===== src/rtl/pc_seq_pkg.sv =====
// Shared types for the fetch-side PC sequencer: FSM states, redirect causes
// and the halt-opcode field of the instruction word.
package pc_seq_pkg;

  typedef enum logic [1:0] {
    ST_BOOT   = 2'd0,
    ST_RUN    = 2'd1,
    ST_SQUASH = 2'd2,
    ST_HALT   = 2'd3
  } state_e;

  typedef enum logic [1:0] {
    CAUSE_NONE   = 2'd0,
    CAUSE_EXC    = 2'd1,
    CAUSE_BRANCH = 2'd2,
    CAUSE_JUMP   = 2'd3
  } cause_e;

  localparam int HALT_OP_MSB = 31;
  localparam int HALT_OP_LSB = 26;

  function automatic logic [5:0] halt_field(input logic [31:0] ir);
    return ir[HALT_OP_MSB:HALT_OP_LSB];
  endfunction

endpackage


===== src/rtl/pc_next_sel.sv =====
// Combinational next-PC priority mux: exception > branch > jump > halt > stall > PC+1.
// Halt detection is compiled in only when PC_SEQ_HALT_EN is defined.
module pc_next_sel
  import pc_seq_pkg::*;
#(
  parameter logic [31:0] EXC_VECTOR  = 32'h0000_0010,
  parameter logic [5:0]  HALT_OPCODE = 6'h3F
) (
  input  logic [31:0] pc,
  input  state_e      state,
  input  logic        stall,
  input  logic        exception,
  input  logic        branch_taken,
  input  logic [31:0] branch_target,
  input  logic        jump,
  input  logic [31:0] jump_target,
  input  logic [31:0] ir,
  output logic [31:0] next_pc,
  output cause_e      cause,
  output logic        halt_hit
);

  // NOTE: every output gets a default first so no path through the block
  // leaves a value unassigned, which would infer a latch.
  always_comb begin
    cause    = CAUSE_NONE;
    halt_hit = 1'b0;
    next_pc  = pc;

    // A halted core only listens to exceptions.
    if (exception)
      cause = CAUSE_EXC;
    else if (state != ST_HALT) begin
      if (branch_taken)
        cause = CAUSE_BRANCH;
      else if (jump)
        cause = CAUSE_JUMP;
    end

`ifdef PC_SEQ_HALT_EN
    halt_hit = (state == ST_RUN) && !stall && (cause == CAUSE_NONE) &&
               (halt_field(ir) == HALT_OPCODE);
`endif

    case (cause)
      CAUSE_EXC:    next_pc = EXC_VECTOR;
      CAUSE_BRANCH: next_pc = branch_target;
      CAUSE_JUMP:   next_pc = jump_target;
      default: begin
        if (state == ST_RUN && !stall && !halt_hit)
          next_pc = pc + 32'd1;
      end
    endcase
  end

`ifndef PC_SEQ_HALT_EN
  logic unused_ir;
  assign unused_ir = ^{ir, HALT_OPCODE};
`endif

endmodule


===== src/rtl/pc_sequencer.sv =====
// Program-counter owner for the fetch stage: sequencing, stalls, redirects with
// fetch bubbles, and (with PC_SEQ_HALT_EN defined) halt on HALT_OPCODE.
module pc_sequencer
  import pc_seq_pkg::*;
#(
  parameter logic [31:0] RESET_VECTOR     = 32'h0000_0000,
  parameter logic [31:0] EXC_VECTOR       = 32'h0000_0010,
  parameter int unsigned REDIRECT_BUBBLES = 1,
  parameter logic [5:0]  HALT_OPCODE      = 6'h3F
) (
  input  logic        clock,
  input  logic        reset,
  input  logic        stall,
  input  logic        exception,
  input  logic        branch_taken,
  input  logic [31:0] branch_target,
  input  logic        jump,
  input  logic [31:0] jump_target,
  input  logic [31:0] ir,
  output logic [31:0] pc,
  output logic [31:0] pc_m1,
  output logic        fetch_valid,
  output logic        flush,
  output logic        halted
);

  localparam logic [2:0] BUBBLES = 3'(REDIRECT_BUBBLES);

  state_e      state_q, state_d;
  logic [2:0]  cnt_q, cnt_d;
  logic [31:0] next_pc;
  cause_e      cause;
  logic        halt_hit;

  pc_next_sel #(
    .EXC_VECTOR  (EXC_VECTOR),
    .HALT_OPCODE (HALT_OPCODE)
  ) u_next_sel (
    .pc            (pc),
    .state         (state_q),
    .stall         (stall),
    .exception     (exception),
    .branch_taken  (branch_taken),
    .branch_target (branch_target),
    .jump          (jump),
    .jump_target   (jump_target),
    .ir            (ir),
    .next_pc       (next_pc),
    .cause         (cause),
    .halt_hit      (halt_hit)
  );

  always_comb begin
    state_d = state_q;
    cnt_d   = cnt_q;
    if (cause != CAUSE_NONE) begin
      // Any redirect restarts the bubble window with the new target.
      state_d = (BUBBLES == 3'd0) ? ST_RUN : ST_SQUASH;
      cnt_d   = BUBBLES;
    end else begin
      case (state_q)
        ST_BOOT: state_d = ST_RUN;
        ST_RUN: begin
          if (halt_hit)
            state_d = ST_HALT;
        end
        ST_SQUASH: begin
          cnt_d = (cnt_q == 3'd0) ? 3'd0 : cnt_q - 3'd1;
          if (cnt_q <= 3'd1)
            state_d = ST_RUN;
        end
        ST_HALT: state_d = ST_HALT;
        default: state_d = ST_BOOT;
      endcase
    end
  end

  // NOTE: sequential state uses non-blocking assignments so every register
  // samples pre-edge values, independent of statement order.
  always_ff @(posedge clock) begin
    if (reset) begin
      state_q     <= ST_BOOT;
      cnt_q       <= 3'd0;
      pc          <= RESET_VECTOR;
      fetch_valid <= 1'b0;
      flush       <= 1'b0;
      halted      <= 1'b0;
    end else begin
      state_q     <= state_d;
      cnt_q       <= cnt_d;
      pc          <= next_pc;
      fetch_valid <= (state_d == ST_RUN);
      flush       <= (cause != CAUSE_NONE);
      halted      <= (state_d == ST_HALT);
    end
  end

  assign pc_m1 = pc + 32'd1;

endmodule

===== config.mk =====
export PLATFORM = asap7
export DESIGN_NAME = pc_sequencer
export DESIGN_NICKNAME = d
export VERILOG_FILES = /design/src/rtl/pc_seq_pkg.sv /design/src/rtl/pc_next_sel.sv /design/src/rtl/pc_sequencer.sv
export SDC_FILE = /design/constraint.sdc
export NUM_CORES = 1
export LEC_CHECK = 0
export ABC_AREA = 0
export BUFFER_PORTS_ARGS = -buffer_cell BUFx3_ASAP7_75t_R
export CAP_MARGIN = 20
export CORE_MARGIN = 1.2
export CORE_UTILIZATION = 40
export CORNER = BC
export DETAILED_ROUTE_END_ITERATION = 7
export GPL_TIMING_DRIVEN = 0
export PLACE_DENSITY_LB_ADDON = 0.12
export SLEW_MARGIN = 15
export SYNTH_ARGS = -nofsm -noshare
export SYNTH_HDL_FRONTEND = slang
export SYNTH_HIERARCHICAL = 1
export SYNTH_MINIMUM_KEEP_SIZE = 0
export SYNTH_SLANG_ARGS = --single-unit

===== constraint.sdc =====
# times in ps, capacitances in fF
create_clock -name clock -period 342 [get_ports clock]
set_input_delay 17.1 -clock clock [delete_from_list [all_inputs] [get_ports clock]]
set_output_delay 17.1 -clock clock [all_outputs]
set_load 2 [all_outputs]

======== Yosys cells after proc, flatten, opt, wreduce, memory -nomap -nowiden ========
Index checks and enable logic that the tools add are counted.
operators by class
  magnitude comparators ................... 1
  equal/unequal tests ..................... 9
  muxes and demuxes ....................... 12
  reduce and logical (&&, ||, !) cells .... 8
  add/subtract/negate cells ............... 2
operators by type and width
  kind                   count
  $pmux 32 s3            1
  $add 32x1->32 const B  1
  $mux 32                1
  $mux 2                 6
  $eq 2x2->1 const B     5
  $pmux 2 s4             1
  $eq 2x1->1 const B     3
  $reduce_bool 2->1      2
  $reduce_bool 4->1      1
  $le 3x1->1 const B     1
  $logic_not 3->1        1
  $mux 3                 1
  $sub 3x1->3 const B    1
  $logic_not 2->1        1
  $mux 1                 2
  $ne 2x2->1 const B     1
  $reduce_or 2->1        1
  $logic_and 1x1->1      1
  $logic_not 1->1        1
storage, ports and cells
  input bits .............................. 102
  logic and storage cells ................. 39
  register bits ........................... 40
  output and inout port bits .............. 67

======== Depth between registers and ports, before layout ========
Gate-level depths: netlist of run 1.
  depth after elaboration ................. 7
  gate-level depth with buffers ........... 8
  mapped depth without buffers ............ 7

======== Cells and area by module ========
The synthesis of run 1 kept the hierarchy.
modules (own cells, without submodules)
  module        seq. area each (µm²)  cells an instance  area an instance (µm²)  times used
  pc_sequencer  11.664                215                27.133                  1
  pc_next_sel   0.000                 170                20.252                  1

======== Worst setup path before layout of run 1 ========
OpenSTA, ideal clock, no wires.
  path kind ............................... reg-to-reg
  start ................................... register pc[0]
  end ..................................... register pc[5]
  library setup time ...................... 15.0 ps
  slack ................................... 101.1 ps
  path buffers ............................ 1
  required time ........................... 327.0 ps
  arrival ................................. 225.8 ps
  stages on the path, launching flop included .. 9
  clock period less this slack ............ 240.9 ps
  cell sequence ........................... DFFHQNx1 INVx1 AND3x1 AND4x2 BUFx6f AND3x1 XOR2x2 AO222x2 AND2x2
on the way
  longest elaborated chain between the ends .. 3
RTL lines
  what                    RTL line            text
  from (decl)             pc_sequencer.sv:20  output logic [31:0] pc,
  from (signal assigned)  pc_sequencer.sv:91  pc <= next_pc;
  $add 32x1->32           pc_next_sel.sv:51   next_pc = pc + 32'd1;
  $mux 32                 pc_next_sel.sv:50   if (state == ST_RUN && !stall && !halt_hit)
  $pmux 32 s3             pc_next_sel.sv:45   case (cause)
  named net next_pc[5]    pc_sequencer.sv:31  logic [31:0] next_pc;
The timed path passes the listed nets, and every way through them passes these cells. The select of a mux whose other input is x is not followed.
A chain may end at the register's enable or synchronous reset.

======== Worst setup path after layout of run 1 ========
  start ................................... register pc[0]
  end ..................................... output pc_m1[26]
on the way
  longest elaborated chain between the ends .. 1
RTL lines
  what           RTL line            text
  $add 32x1->32  pc_sequencer.sv:98  assign pc_m1 = pc + 32'd1;
  to (decl)      pc_sequencer.sv:21  output logic [31:0] pc_m1,
Every way passes these cells.

==> results of run 1 <==
-- worst max-delay path by stage --
stage	start	to	slack [ps]	cells past startpoint
global route	pc[0]	pc_m1[26]	29	8
floorplan	pc[0]	pc[5]	101	8
global placement	pc[0]	pc_m1[26]	86	8
detailed placement	pc[0]	pc_m1[26]	87	8
CTS	pc[0]	pc_m1[26]	40	8
finish	pc[0]	pc_m1[26]	40	8
-- flip-flops by register name (all words and copies together), names as in the netlist --
| signal | count |
|---|---|
| fetch_valid | 1 |
| halted | 1 |
| pc | 32 |
| flush | 1 |
| state_q | 2 |
| cnt_q | 3 |
-- layer usage --
metal  global-route usage (%)  vias to the layer above  share of wire, %
M1                          -                     1648                 -
M2                       19.9                     2272                40
M7                          0                        -                 0
M4                       3.31                       62                11
M5                       2.87                        0               5.1
M6                          0                        0                 0
M3                       16.2                      300                43
-- cells in the mapped netlist, types with 2 or more instances --
| master | instances | area share, % |
|---|---|---|
| OR3x1 | 20 | 3.7 |
| XNOR2x1 | 3 | 1.1 |
| DFFHQNx1 | 40 | 25 |
| OAI21x1 | 6 | 1.5 |
| XNOR2x2 | 16 | 5.4 |
| AOI211x1 | 4 | 1.5 |
| AOI21x1 | 5 | 1.2 |
| OR4x1 | 9 | 1.9 |
| AND5x1 | 7 | 1.7 |
| OA21x2 | 5 | 1.1 |
| BUFx6f | 4 | 1.2 |
| BUFx2 | 13 | 2.0 |
| AO22x1 | 5 | 1.4 |
| OR3x2 | 3 | 0.65 |
| AND3x1 | 23 | 4.2 |
| AO222x2 | 24 | 8.9 |
| OA211x2 | 6 | 1.5 |
| OR2x2 | 8 | 1.5 |
| AND2x2 | 46 | 8.5 |
| AND4x1 | 22 | 4.7 |
| NOR2x1 | 13 | 2.4 |
| AND4x2 | 6 | 1.5 |
| INVx1 | 54 | 5.0 |
| AO21x1 | 4 | 0.74 |
| OR5x1 | 2 | 0.49 |
| NAND2x1 | 7 | 1.3 |
| XOR2x1 | 15 | 5.5 |
| AO221x1 | 2 | 0.62 |
| XOR2x2 | 7 | 2.4 |
-- per-stage QoR --
stage	setup WS, ps	std cells
after floorplan	101	385
after global placement	85.9	599
after detailed placement	86.7	599
after CTS	39.5	609
after global routing	29.5	610
final	40.1	610
-- tightest hold or removal path: cells and delay by family --
family / cells / cell delay [ps]
simple gates: 1 / 13
buf+inv: 1 / 10
compound gates: 1 / 17
-- report_power, final --
part	switching (mW)	internal, mW	total (mW)
combinational	0.0557	0.0769	0.133
clock	0.0584	0.0496	0.108
sequential	0.00865	0.186	0.194
-- area by class of cell --
cell class	count	area, um^2
Inverter	54	2.36
Fill cell	646	51.2
Sequential cell	40	11.7
Multi-Input combinational cell	273	31.8
Clock buffer	8	0.773
Timing Repair Buffer	139	12.1
Tap cell	78	2.27
Buffer	17	1.53
Tie cell	1	0.0437
-- cell families after synthesis --
| group | after synthesis |
|---|---|
| other cells | 1 |
| simple gates | 169 |
| flops | 40 |
| compound gates | 63 |
| xor+xnor | 41 |
| buf+inv | 71 |
==> results.tsv, run 1 <==
stage	metric	value	unit
sta	setup-tns-final	0	ps
clock_tree	cts_tree	built	
hold_path	hold_end	pc[15]	
synth	yosys.area_share.adder	0	%
final_layout	drive_gt1_share	54.3	%
final_layout	antennaDiodeCount	0	
final_layout	postLayoutCoreUtil	55.0	%
die	dieHeight	13.3	um
setup_path	path_cells	OR4x1 > BUFx6f > OR3x1 > OR3x1 > BUFx6f > OR4x1 > XNOR2x1 > BUFx3	
setup_path	slowest_delay	49	ps
clock_tree	cts_sinks	40	
pwr	power	0.435	mW
synth	yosys.area_share.simple	33.7	%
setup_path	critPathRequiredTime	325	ps
clock_tree	cts_buffers	5	
drt	wl_m2	519	um
drt	drt_iter0_markers	118	
sta	setup_violations	0	
synth	yosysSeqAreaShare	24.6	%
clock_tree	clock_latency	43	ps
final_layout	final_common_cell	BUFx3	
synth	yosysWarnings	33	
run	drv_cap	0	
global_routing	first_global_vias	4121	
sta	max_freq	3310	MHz
setup_path	cp_num_buf_inv	3	
final_layout	nNetsFinal	633	
synth	synth-seq-cells	40	
die	die-area	176	um^2
drt	wl_m4	146	um
sta	min_period_over_period	88.3	%
sta	skew	2.97	ps
die	fp-row-count	39	
global_routing	overflow	0	
die	die_x	13.3	um
final_layout	final_area	62.5	um^2
global_routing	grt_max_degree	12	
setup_path	worst_path_max_delay_cell	DFFHQNx1	
placed_design	port_buffers	136	
setup_path	start_kind	flop	
clock_tree	ctsHoldBuffers	2	
hold_path	hp-class	in2reg	
placed_design	finalWeightedCongestion	0.573	
synth	syn_avg_cell_area	0.123	um^2
global_routing	grt_pass1_wl	1990	um
synth	synth_xor_area_share	14.4	%
sta	worst_pin_slew	53.9	ps
sta	final_hold_viol_count	0	
final_layout	area_growth	32.0	%
sta	max_slew_margin	83.2	%
setup_path	worstPathArrival	285	ps
setup_path	critPathKind	reg2out	
sta	rsz0062_at_grt	false	
setup_path	ff2ff_path_depth	7	
drt	wire_per_inst	2.12	um
die	io_pins	169	
sta	fin_crit	302	ps
sta	slew_violations	0	
clock_tree	ctsResizeCount	0	
hold_path	hp-start	jump_target[15]	
clock_tree	clk_pin_slew	19	ps
synth	synth_compound_area_share	19.0	%
status	status	completed	
die	core	114	um^2
drt	vias_per_cell	7.02	
die	start_util	41.7	%
synth	synth_cell_types	35	
drt	drc_errors	0	
drt	vias	4282	
clock_tree	htree_levels	2	
clock_tree	cts_setup_buffers	0	
setup_path	crit_fanout	10	
pwr	leakagePower	42.9	nW
sta	holdWs	0.256	ps
clock_tree	clockBufferDepth	2	
synth	yosys_most_used_dff	DFFHQNx1	
clock_tree	cts_root_buf	BUFx4	
drt	wl	1290	um
synth	postSynthCellCount	385	
drt	route.m3.wl	559	um
pwr	irDropWorstVdd	2.22	mV
setup_path	critical-path-top-delay-family	simple AND/OR/NAND/NOR gates	
pwr	cellPowerDensity	6950	mW/mm^2
synth	synth_comb_area_leader	simple AND/OR/NAND/NOR gates	
setup_path	r2r_start	pc[16]	
synth	syn-num-nets	487	
placed_design	dp_hpwl	1070	um
setup_path	rrSetupSlack	96	ps
drt	drtPass1Iterations	4	
synth	syn_area	47.4	um^2
placed_design	place_area	61.6	um^2
hold_path	min_delay_path_depth	3	
setup_path	r2r-end	pc[28]	
setup_path	endpoint_kind	primary output	
final_layout	layout_common_cells	BUFx3 (136), INVx1 (54), AND2x2 (46), DFFHQNx1 (40), AO222x2 (24)	
drt	postRouteAntennaNets	0	
global_routing	grt_usage	8.62	%
synth	synthArstFlopShare	0	%
Note: power is estimated with default switching activity, not from simulation.
==> run 2, diff against run 1 <==
--- a/config.mk
+++ b/config.mk
@@ -8,7 +8,7 @@
 export ABC_AREA = 0
 export BUFFER_PORTS_ARGS = -buffer_cell BUFx3_ASAP7_75t_R
 export CAP_MARGIN = 20
-export CORE_MARGIN = 1.2
+export CORE_MARGIN = 1
 export CORE_UTILIZATION = 40
 export CORNER = BC
 export DETAILED_ROUTE_END_ITERATION = 7
==> run 2 against run 1 <==
Effect of this change:
- worst setup slack lost 1.0 ps
- fmax shrank 0.35%
- critical path depth is the same
- die area shrank 5.9%
==> results.tsv, run 2 (same netlist as run 1, synthesis figures left out) <==
stage	metric	value	unit	change
final_layout	layout_common_cells	BUFx3 (136), INVx1 (54), AND2x2 (46), DFFHQNx1 (40), AO222x2 (24)		
final_layout	drive_gt1_share	54.7	%	+0.43 points
setup_path	cp_num_buf_inv	3		unchanged
sta	max_freq	3300	MHz	-0.35%
placed_design	dp.cells	601		+0.33%
clock_tree	ctsResizeCount	0		unchanged
final_layout	largest_reg_flops	32		unchanged
sta	worst_pin_slew	54.9	ps	+1.06 ps
pwr	swShare	28.3	%	+0.049 points
sta	max_slew_margin	82.8	%	-0.33 points
die	die_x	12.9	um	-3.0%
pwr	p_sw	0.123	mW	+0.49%
sta	min_period_over_period	88.6	%	+0.31 points
global_routing	grt_usage	9.25	%	+0.63 points
global_routing	first_global_vias	4230		+2.6%
global_routing	overflow	0		unchanged
drt	vias_per_cell	6.92		-1.5%
drt	drt_iter0_markers	93		-21%
setup_path	critical-path-top-delay-family	simple AND/OR/NAND/NOR gates		
sta	setup_violations	0		unchanged
final_layout	antennaDiodeCount	0		unchanged
clock_tree	clock_latency	43	ps	about the same
run	drv_cap	0		unchanged
setup_path	worstPathArrival	286	ps	about the same
pwr	irDropWorstVdd	2.88	mV	+30%
final_layout	multi_input_area	31.8	um^2	unchanged
drt	wl	1270	um	-1.7%
die	io_pins	169		unchanged
final_layout	postLayoutCoreUtil	53.8	%	-1.2 points
setup_path	crit_fanout	10		unchanged
final_layout	top_register	pc		
pwr	pwr-share-seq	44.6	%	about the same
clock_tree	cts_tree	built		
pwr	cellPowerDensity	6930	mW/mm^2	-0.43%
final_layout	reg.largest.list	pc x32, cnt_q x3, state_q x2		
die	start_util	40.4	%	-1.2 points
setup_path	endpoint_kind	primary output		
pwr	power	0.436	mW	+0.32%
drt	drc_errors	0		unchanged
drt	postRouteAntennaNets	0		unchanged
final_layout	nNetsFinal	639		+0.95%
setup_path	path_cells	OR4x1 > BUFx6f > OR3x1 > OR3x1 > BUFx6f > OR4x1 > XNOR2x1 > BUFx3		
status	status	completed		
die	fp-row-count	40		+2.6%
clock_tree	clk_pin_slew	18	ps	about the same
setup_path	critPathKind	reg2out		
final_layout	final-seq-area	11.7	um^2	unchanged
sta	setup-tns-final	0	ps	unchanged
sta	holdWs	0.656	ps	+0.400 ps
die	dieHeight	12.9	um	-3.0%
final_layout	fillers	665		+2.9%
pwr	p_int	0.313	mW	+0.25%
final_layout	final_common_cell	BUFx3		
pwr	pwr-share-clk	24.8	%	about the same
global_routing	grt_max_degree	12		unchanged
die	core	117	um^2	+3.1%
sta	skew	2.44	ps	-0.529 ps
clock_tree	cts_buffers	5		unchanged
sta	rsz0062_at_grt	false		
sta	fin_crit	303	ps	+1.05 ps
sta	slew_violations	0		unchanged
pwr	pwr-share-comb	30.7	%	+0.2 points
hold_path	hp-class	in2reg		
clock_tree	htree_levels	2		unchanged
setup_path	start_kind	flop		
clock_tree	clockBufferDepth	2		unchanged
placed_design	dp_hpwl	1050	um	-2.5%
clock_tree	cts_root_buf	BUFx4		
die	die-area	166	um^2	-5.9%
final_layout	final_cells	617		+1.1%
global_routing	grt_pass1_wl	1970	um	-0.80%
placed_design	port_buffers	136		unchanged
drt	wire_per_inst	2.06	um	-2.8%
placed_design	finalWeightedCongestion	0.578		+0.87%
drt	vias	4267		-0.35%
sta	final_hold_viol_count	0		unchanged
clock_tree	cts_sinks	40		unchanged
pwr	leakagePower	43.1	nW	+0.61%
drt	drtPass1Iterations	5		+1
setup_path	critPathRequiredTime	325	ps	about the same
final_layout	area_growth	33.0	%	
setup_path	slowest_delay	50	ps	about the same
setup_path	worst_path_max_delay_cell	DFFHQNx1		
-- run 2: changes by cell type in the layout (fill, tap and decap cells not counted), sizes merged --
cell / change
BUF: +5
-- run 2: final cells by class --
class | instances | area share (%)
Tap cell | 80 | 3.70
Buffer | 17 | 2.43
Clock buffer | 7 | 1.18
Timing Repair Buffer | 145 | 19.9
Inverter | 54 | 3.75
Sequential cell | 40 | 18.5
Tie cell | 1 | 0.0694
Multi-Input combinational cell | 273 | 50.4
-- run 2: routing by layer --
metal	wire, um	global-route usage (%)	up-vias
M1	-	-	1660
M2	493	21.2	2246
M3	584	17.9	300
M4	148	3.75	61
M5	43	2.25	0
M6	0	0	0
M7	0	0	-
-- run 2: final timing paths --
kind	startpoint	endpoint	slack, ps	cells past startpoint
max	pc[0]	pc_m1[26]	39	8
min	jump_target[6]	pc[6]	0.7	3
max reg2reg	pc[4]	pc[28]	95	7
min reg2reg	cnt_q[2]	cnt_q[2]	35	1
-- run 2: power groups by stage --
stage | clock network (mW) | registers (mW) | logic [mW]
3_3_place_gp | 0 | 0.201 | 0.132
6_report | 0.108 | 0.194 | 0.134
4_1_cts | 0.109 | 0.195 | 0.133
2_1_floorplan | 0 | 0.200 | 0.0780
3_5_place_dp | 0 | 0.201 | 0.132
5_1_grt | 0.113 | 0.195 | 0.140
-- run 2: timing repair --
action / CTS / global route
endpoints found under the setup margin: 0 / 0
setup buffers: 0 / 0
endpoints found under the hold margin: 3 / 7
hold buffers: 2 / 7
-- run 2: worst reg2reg max path: stages, from the launching register on --
cell and delay [ps]:
DFFHQNx1 50, INVx1 29, AND4x2 41, AND2x4 24
AND4x2 36, AND5x1 33, OR3x2 13, AND2x2 13
-- run 2: metrics by stage --
step	setup slack (ps)	cell area [um^2]
2_1_floorplan	101	47.4
5_1_grt	27.5	63.0
4_1_cts	37.7	62.5
3_3_place_gp	85.5	61.6
3_5_place_dp	85.5	61.6
6_report	39.1	63.0
==> run 3, diff against run 2 <==
==> constraint.sdc (replaced) <==
# times in ps, capacitances in fF
create_clock -name clock -period 320 [get_ports clock]
set_input_delay 16 -clock clock [delete_from_list [all_inputs] [get_ports clock]]
set_output_delay 16 -clock clock [all_outputs]
set_load 2 [all_outputs]
==> run 3 against run 2 <==
Effect of this change:
- global-route usage rose by 0.097 points
- non-clock buffer count increased by 15
- register-to-register slack worse by 22 ps
- total power is 7.8% higher
- hold slack improved by 0.95 ps
- critical path depth stayed put
- count of clock-buffer cells in the layout unchanged
- worst setup slack lost 21 ps
- clock skew increased by 0.11 ps
- final area up 1.7%
- clock power rose by 6%
- sequential share of layout area down 0.32 points
==> results.tsv, run 3 (same netlist as run 1, synthesis figures left out) <==
stage	metric	value	unit	change
sta	worst_pin_slew	56.2	ps	+1.25 ps
die	start_util	40.4	%	unchanged
pwr	leakagePower	43.8	nW	+1.5%
setup_path	critPathRequiredTime	304	ps	-21 ps
placed_design	port_buffers	136		unchanged
global_routing	grt_max_degree	12		unchanged
setup_path	start_kind	flop		
setup_path	slowest_delay	50	ps	about the same
setup_path	endpoint_kind	primary output		
hold_path	hp-class	in2reg		
clock_tree	clk_pin_slew	18	ps	about the same
final_layout	largest_reg_flops	32		unchanged
sta	fin_crit	302	ps	
sta	min_period_over_period	94.3	%	
clock_tree	cts_tree	built		
final_layout	reg.largest.list	pc x32, cnt_q x3, state_q x2		
sta	rsz0062_at_grt	false		
placed_design	dp_hpwl	1050	um	unchanged
clock_tree	cts_buffers	5		unchanged
sta	setup_violations	0		unchanged
drt	vias_per_cell	6.92		+0.12%
setup_path	cp_num_buf_inv	3		unchanged
run	drv_cap	0		unchanged
drt	postRouteAntennaNets	0		unchanged
drt	wl	1280	um	+0.87%
sta	max_slew_margin	82.4	%	-0.39 points
final_layout	layout_common_cells	BUFx3 (136), INVx1 (54), AND2x2 (46), DFFHQNx1 (40), BUFx2 (37)		
die	io_pins	169		unchanged
clock_tree	cts_root_buf	BUFx4		
clock_tree	clockBufferDepth	2		unchanged
setup_path	critPathKind	reg2out		
setup_path	path_cells	OR4x1 > BUFx6f > OR3x1 > OR3x1 > BUFx6f > OR4x1 > XNOR2x1 > BUFx3		
clock_tree	htree_levels	2		unchanged
drt	vias	4376		+2.6%
status	status	completed		
final_layout	antennaDiodeCount	0		unchanged
sta	final_hold_viol_count	0		unchanged
sta	setup-tns-final	0	ps	unchanged
setup_path	crit_fanout	10		unchanged
setup_path	worstPathArrival	286	ps	about the same
setup_path	worst_path_max_delay_cell	DFFHQNx1		
pwr	irDropWorstVdd	3.08	mV	+7.0%
final_layout	area_growth	35.3	%	
drt	drt_iter0_markers	77		-17%
die	core	117	um^2	unchanged
final_layout	nNetsFinal	654		+2.3%
final_layout	final_common_cell	BUFx3		
clock_tree	cts_sinks	40		unchanged
global_routing	grt_usage	9.35	%	+0.097 points
pwr	cellPowerDensity	7340	mW/mm^2	+6.0%
final_layout	drive_gt1_share	56.0	%	+1.2 points
die	die_x	12.9	um	unchanged
sta	max_freq	3310	MHz	
sta	skew	2.55	ps	+0.109 ps
drt	drtPass1Iterations	4		-1
die	dieHeight	12.9	um	unchanged
clock_tree	clock_latency	43	ps	about the same
sta	slew_violations	0		unchanged
drt	drc_errors	0		unchanged
sta	holdWs	1.61	ps	+0.954 ps
final_layout	top_register	pc		
clock_tree	cts_setup_buffers	0		unchanged
die	die-area	166	um^2	unchanged
global_routing	first_global_vias	4304		+1.7%
placed_design	finalWeightedCongestion	0.578		unchanged
drt	wire_per_inst	2.03	um	-1.5%
global_routing	overflow	0		unchanged
setup_path	critical-path-top-delay-family	simple AND/OR/NAND/NOR gates		
die	fp-row-count	40		unchanged
global_routing	grt_pass1_wl	2000	um	+1.2%
[run 3: worst reg2reg max path: stages (launching register included)]
cell and delay [ps]:
DFFHQNx1 51, INVx1 29, AND4x2 41, AND2x4 24
AND4x2 36, AND5x1 32, OR3x2 13, AND2x2 13
[run 3: where the power goes]
part	internal [mW]	switching (mW)
Sequential	0.198	0.00935
Clock	0.0526	0.0627
Combinational	0.0864	0.0610
Total	0.338	0.133
[run 3: routing by layer]
layer  global-route usage (%)  vias to the layer above  wire [um]
M7                          0                        -          0
M5                       2.45                        0         49
M1                          -                     1690          -
M3                       18.2                      283        591
M4                       3.65                       61        142
M2                       21.3                     2342        497
M6                          0                        0          0
[run 3: layout make-up]
type	count	area, um^2
Fill cell	661	53.1
Multi-Input combinational cell	273	31.8
Timing Repair Buffer	160	13.6
Sequential cell	40	11.7
Buffer	17	1.53
Inverter	54	2.36
Clock buffer	7	0.744
Tie cell	1	0.0437
Tap cell	80	2.33
[run 3: what timing repair did]
item                      CTS  global route
hold endpoints to repair   16             9
resized for setup           0             0
hold buffers               15             9
[run 3: per-stage QoR]
| step | instance area [um^2] | utilization (%) | power, mW | cells | setup WS (ps) |
|---|---|---|---|---|---|
| after detailed placement | 61.6 | 52.6 | 0.356 | 601 | 64.6 |
| after global placement | 61.6 | 52.6 | 0.356 | 601 | 64.6 |
| after floorplan | 47.4 | - | 0.297 | 385 | 79.1 |
| after global routing | 64.1 | 54.7 | 0.484 | 632 | 6.63 |
| final | 64.1 | 54.7 | 0.471 | 632 | 18.1 |
| after CTS | 63.5 | 54.1 | 0.470 | 623 | 16.8 |
[run 3: final timing paths]
| path | slack, ps | depth (start not counted) | to | start |
|---|---|---|---|---|
| worst min-delay path | 2 | 3 | pc[25] | jump_target[25] |
| worst max register to register | 73 | 7 | pc[28] | pc[4] |
| worst max-delay path | 18 | 8 | pc_m1[26] | pc[0] |
| worst min register to register | 35 | 1 | cnt_q[2] | cnt_q[2] |
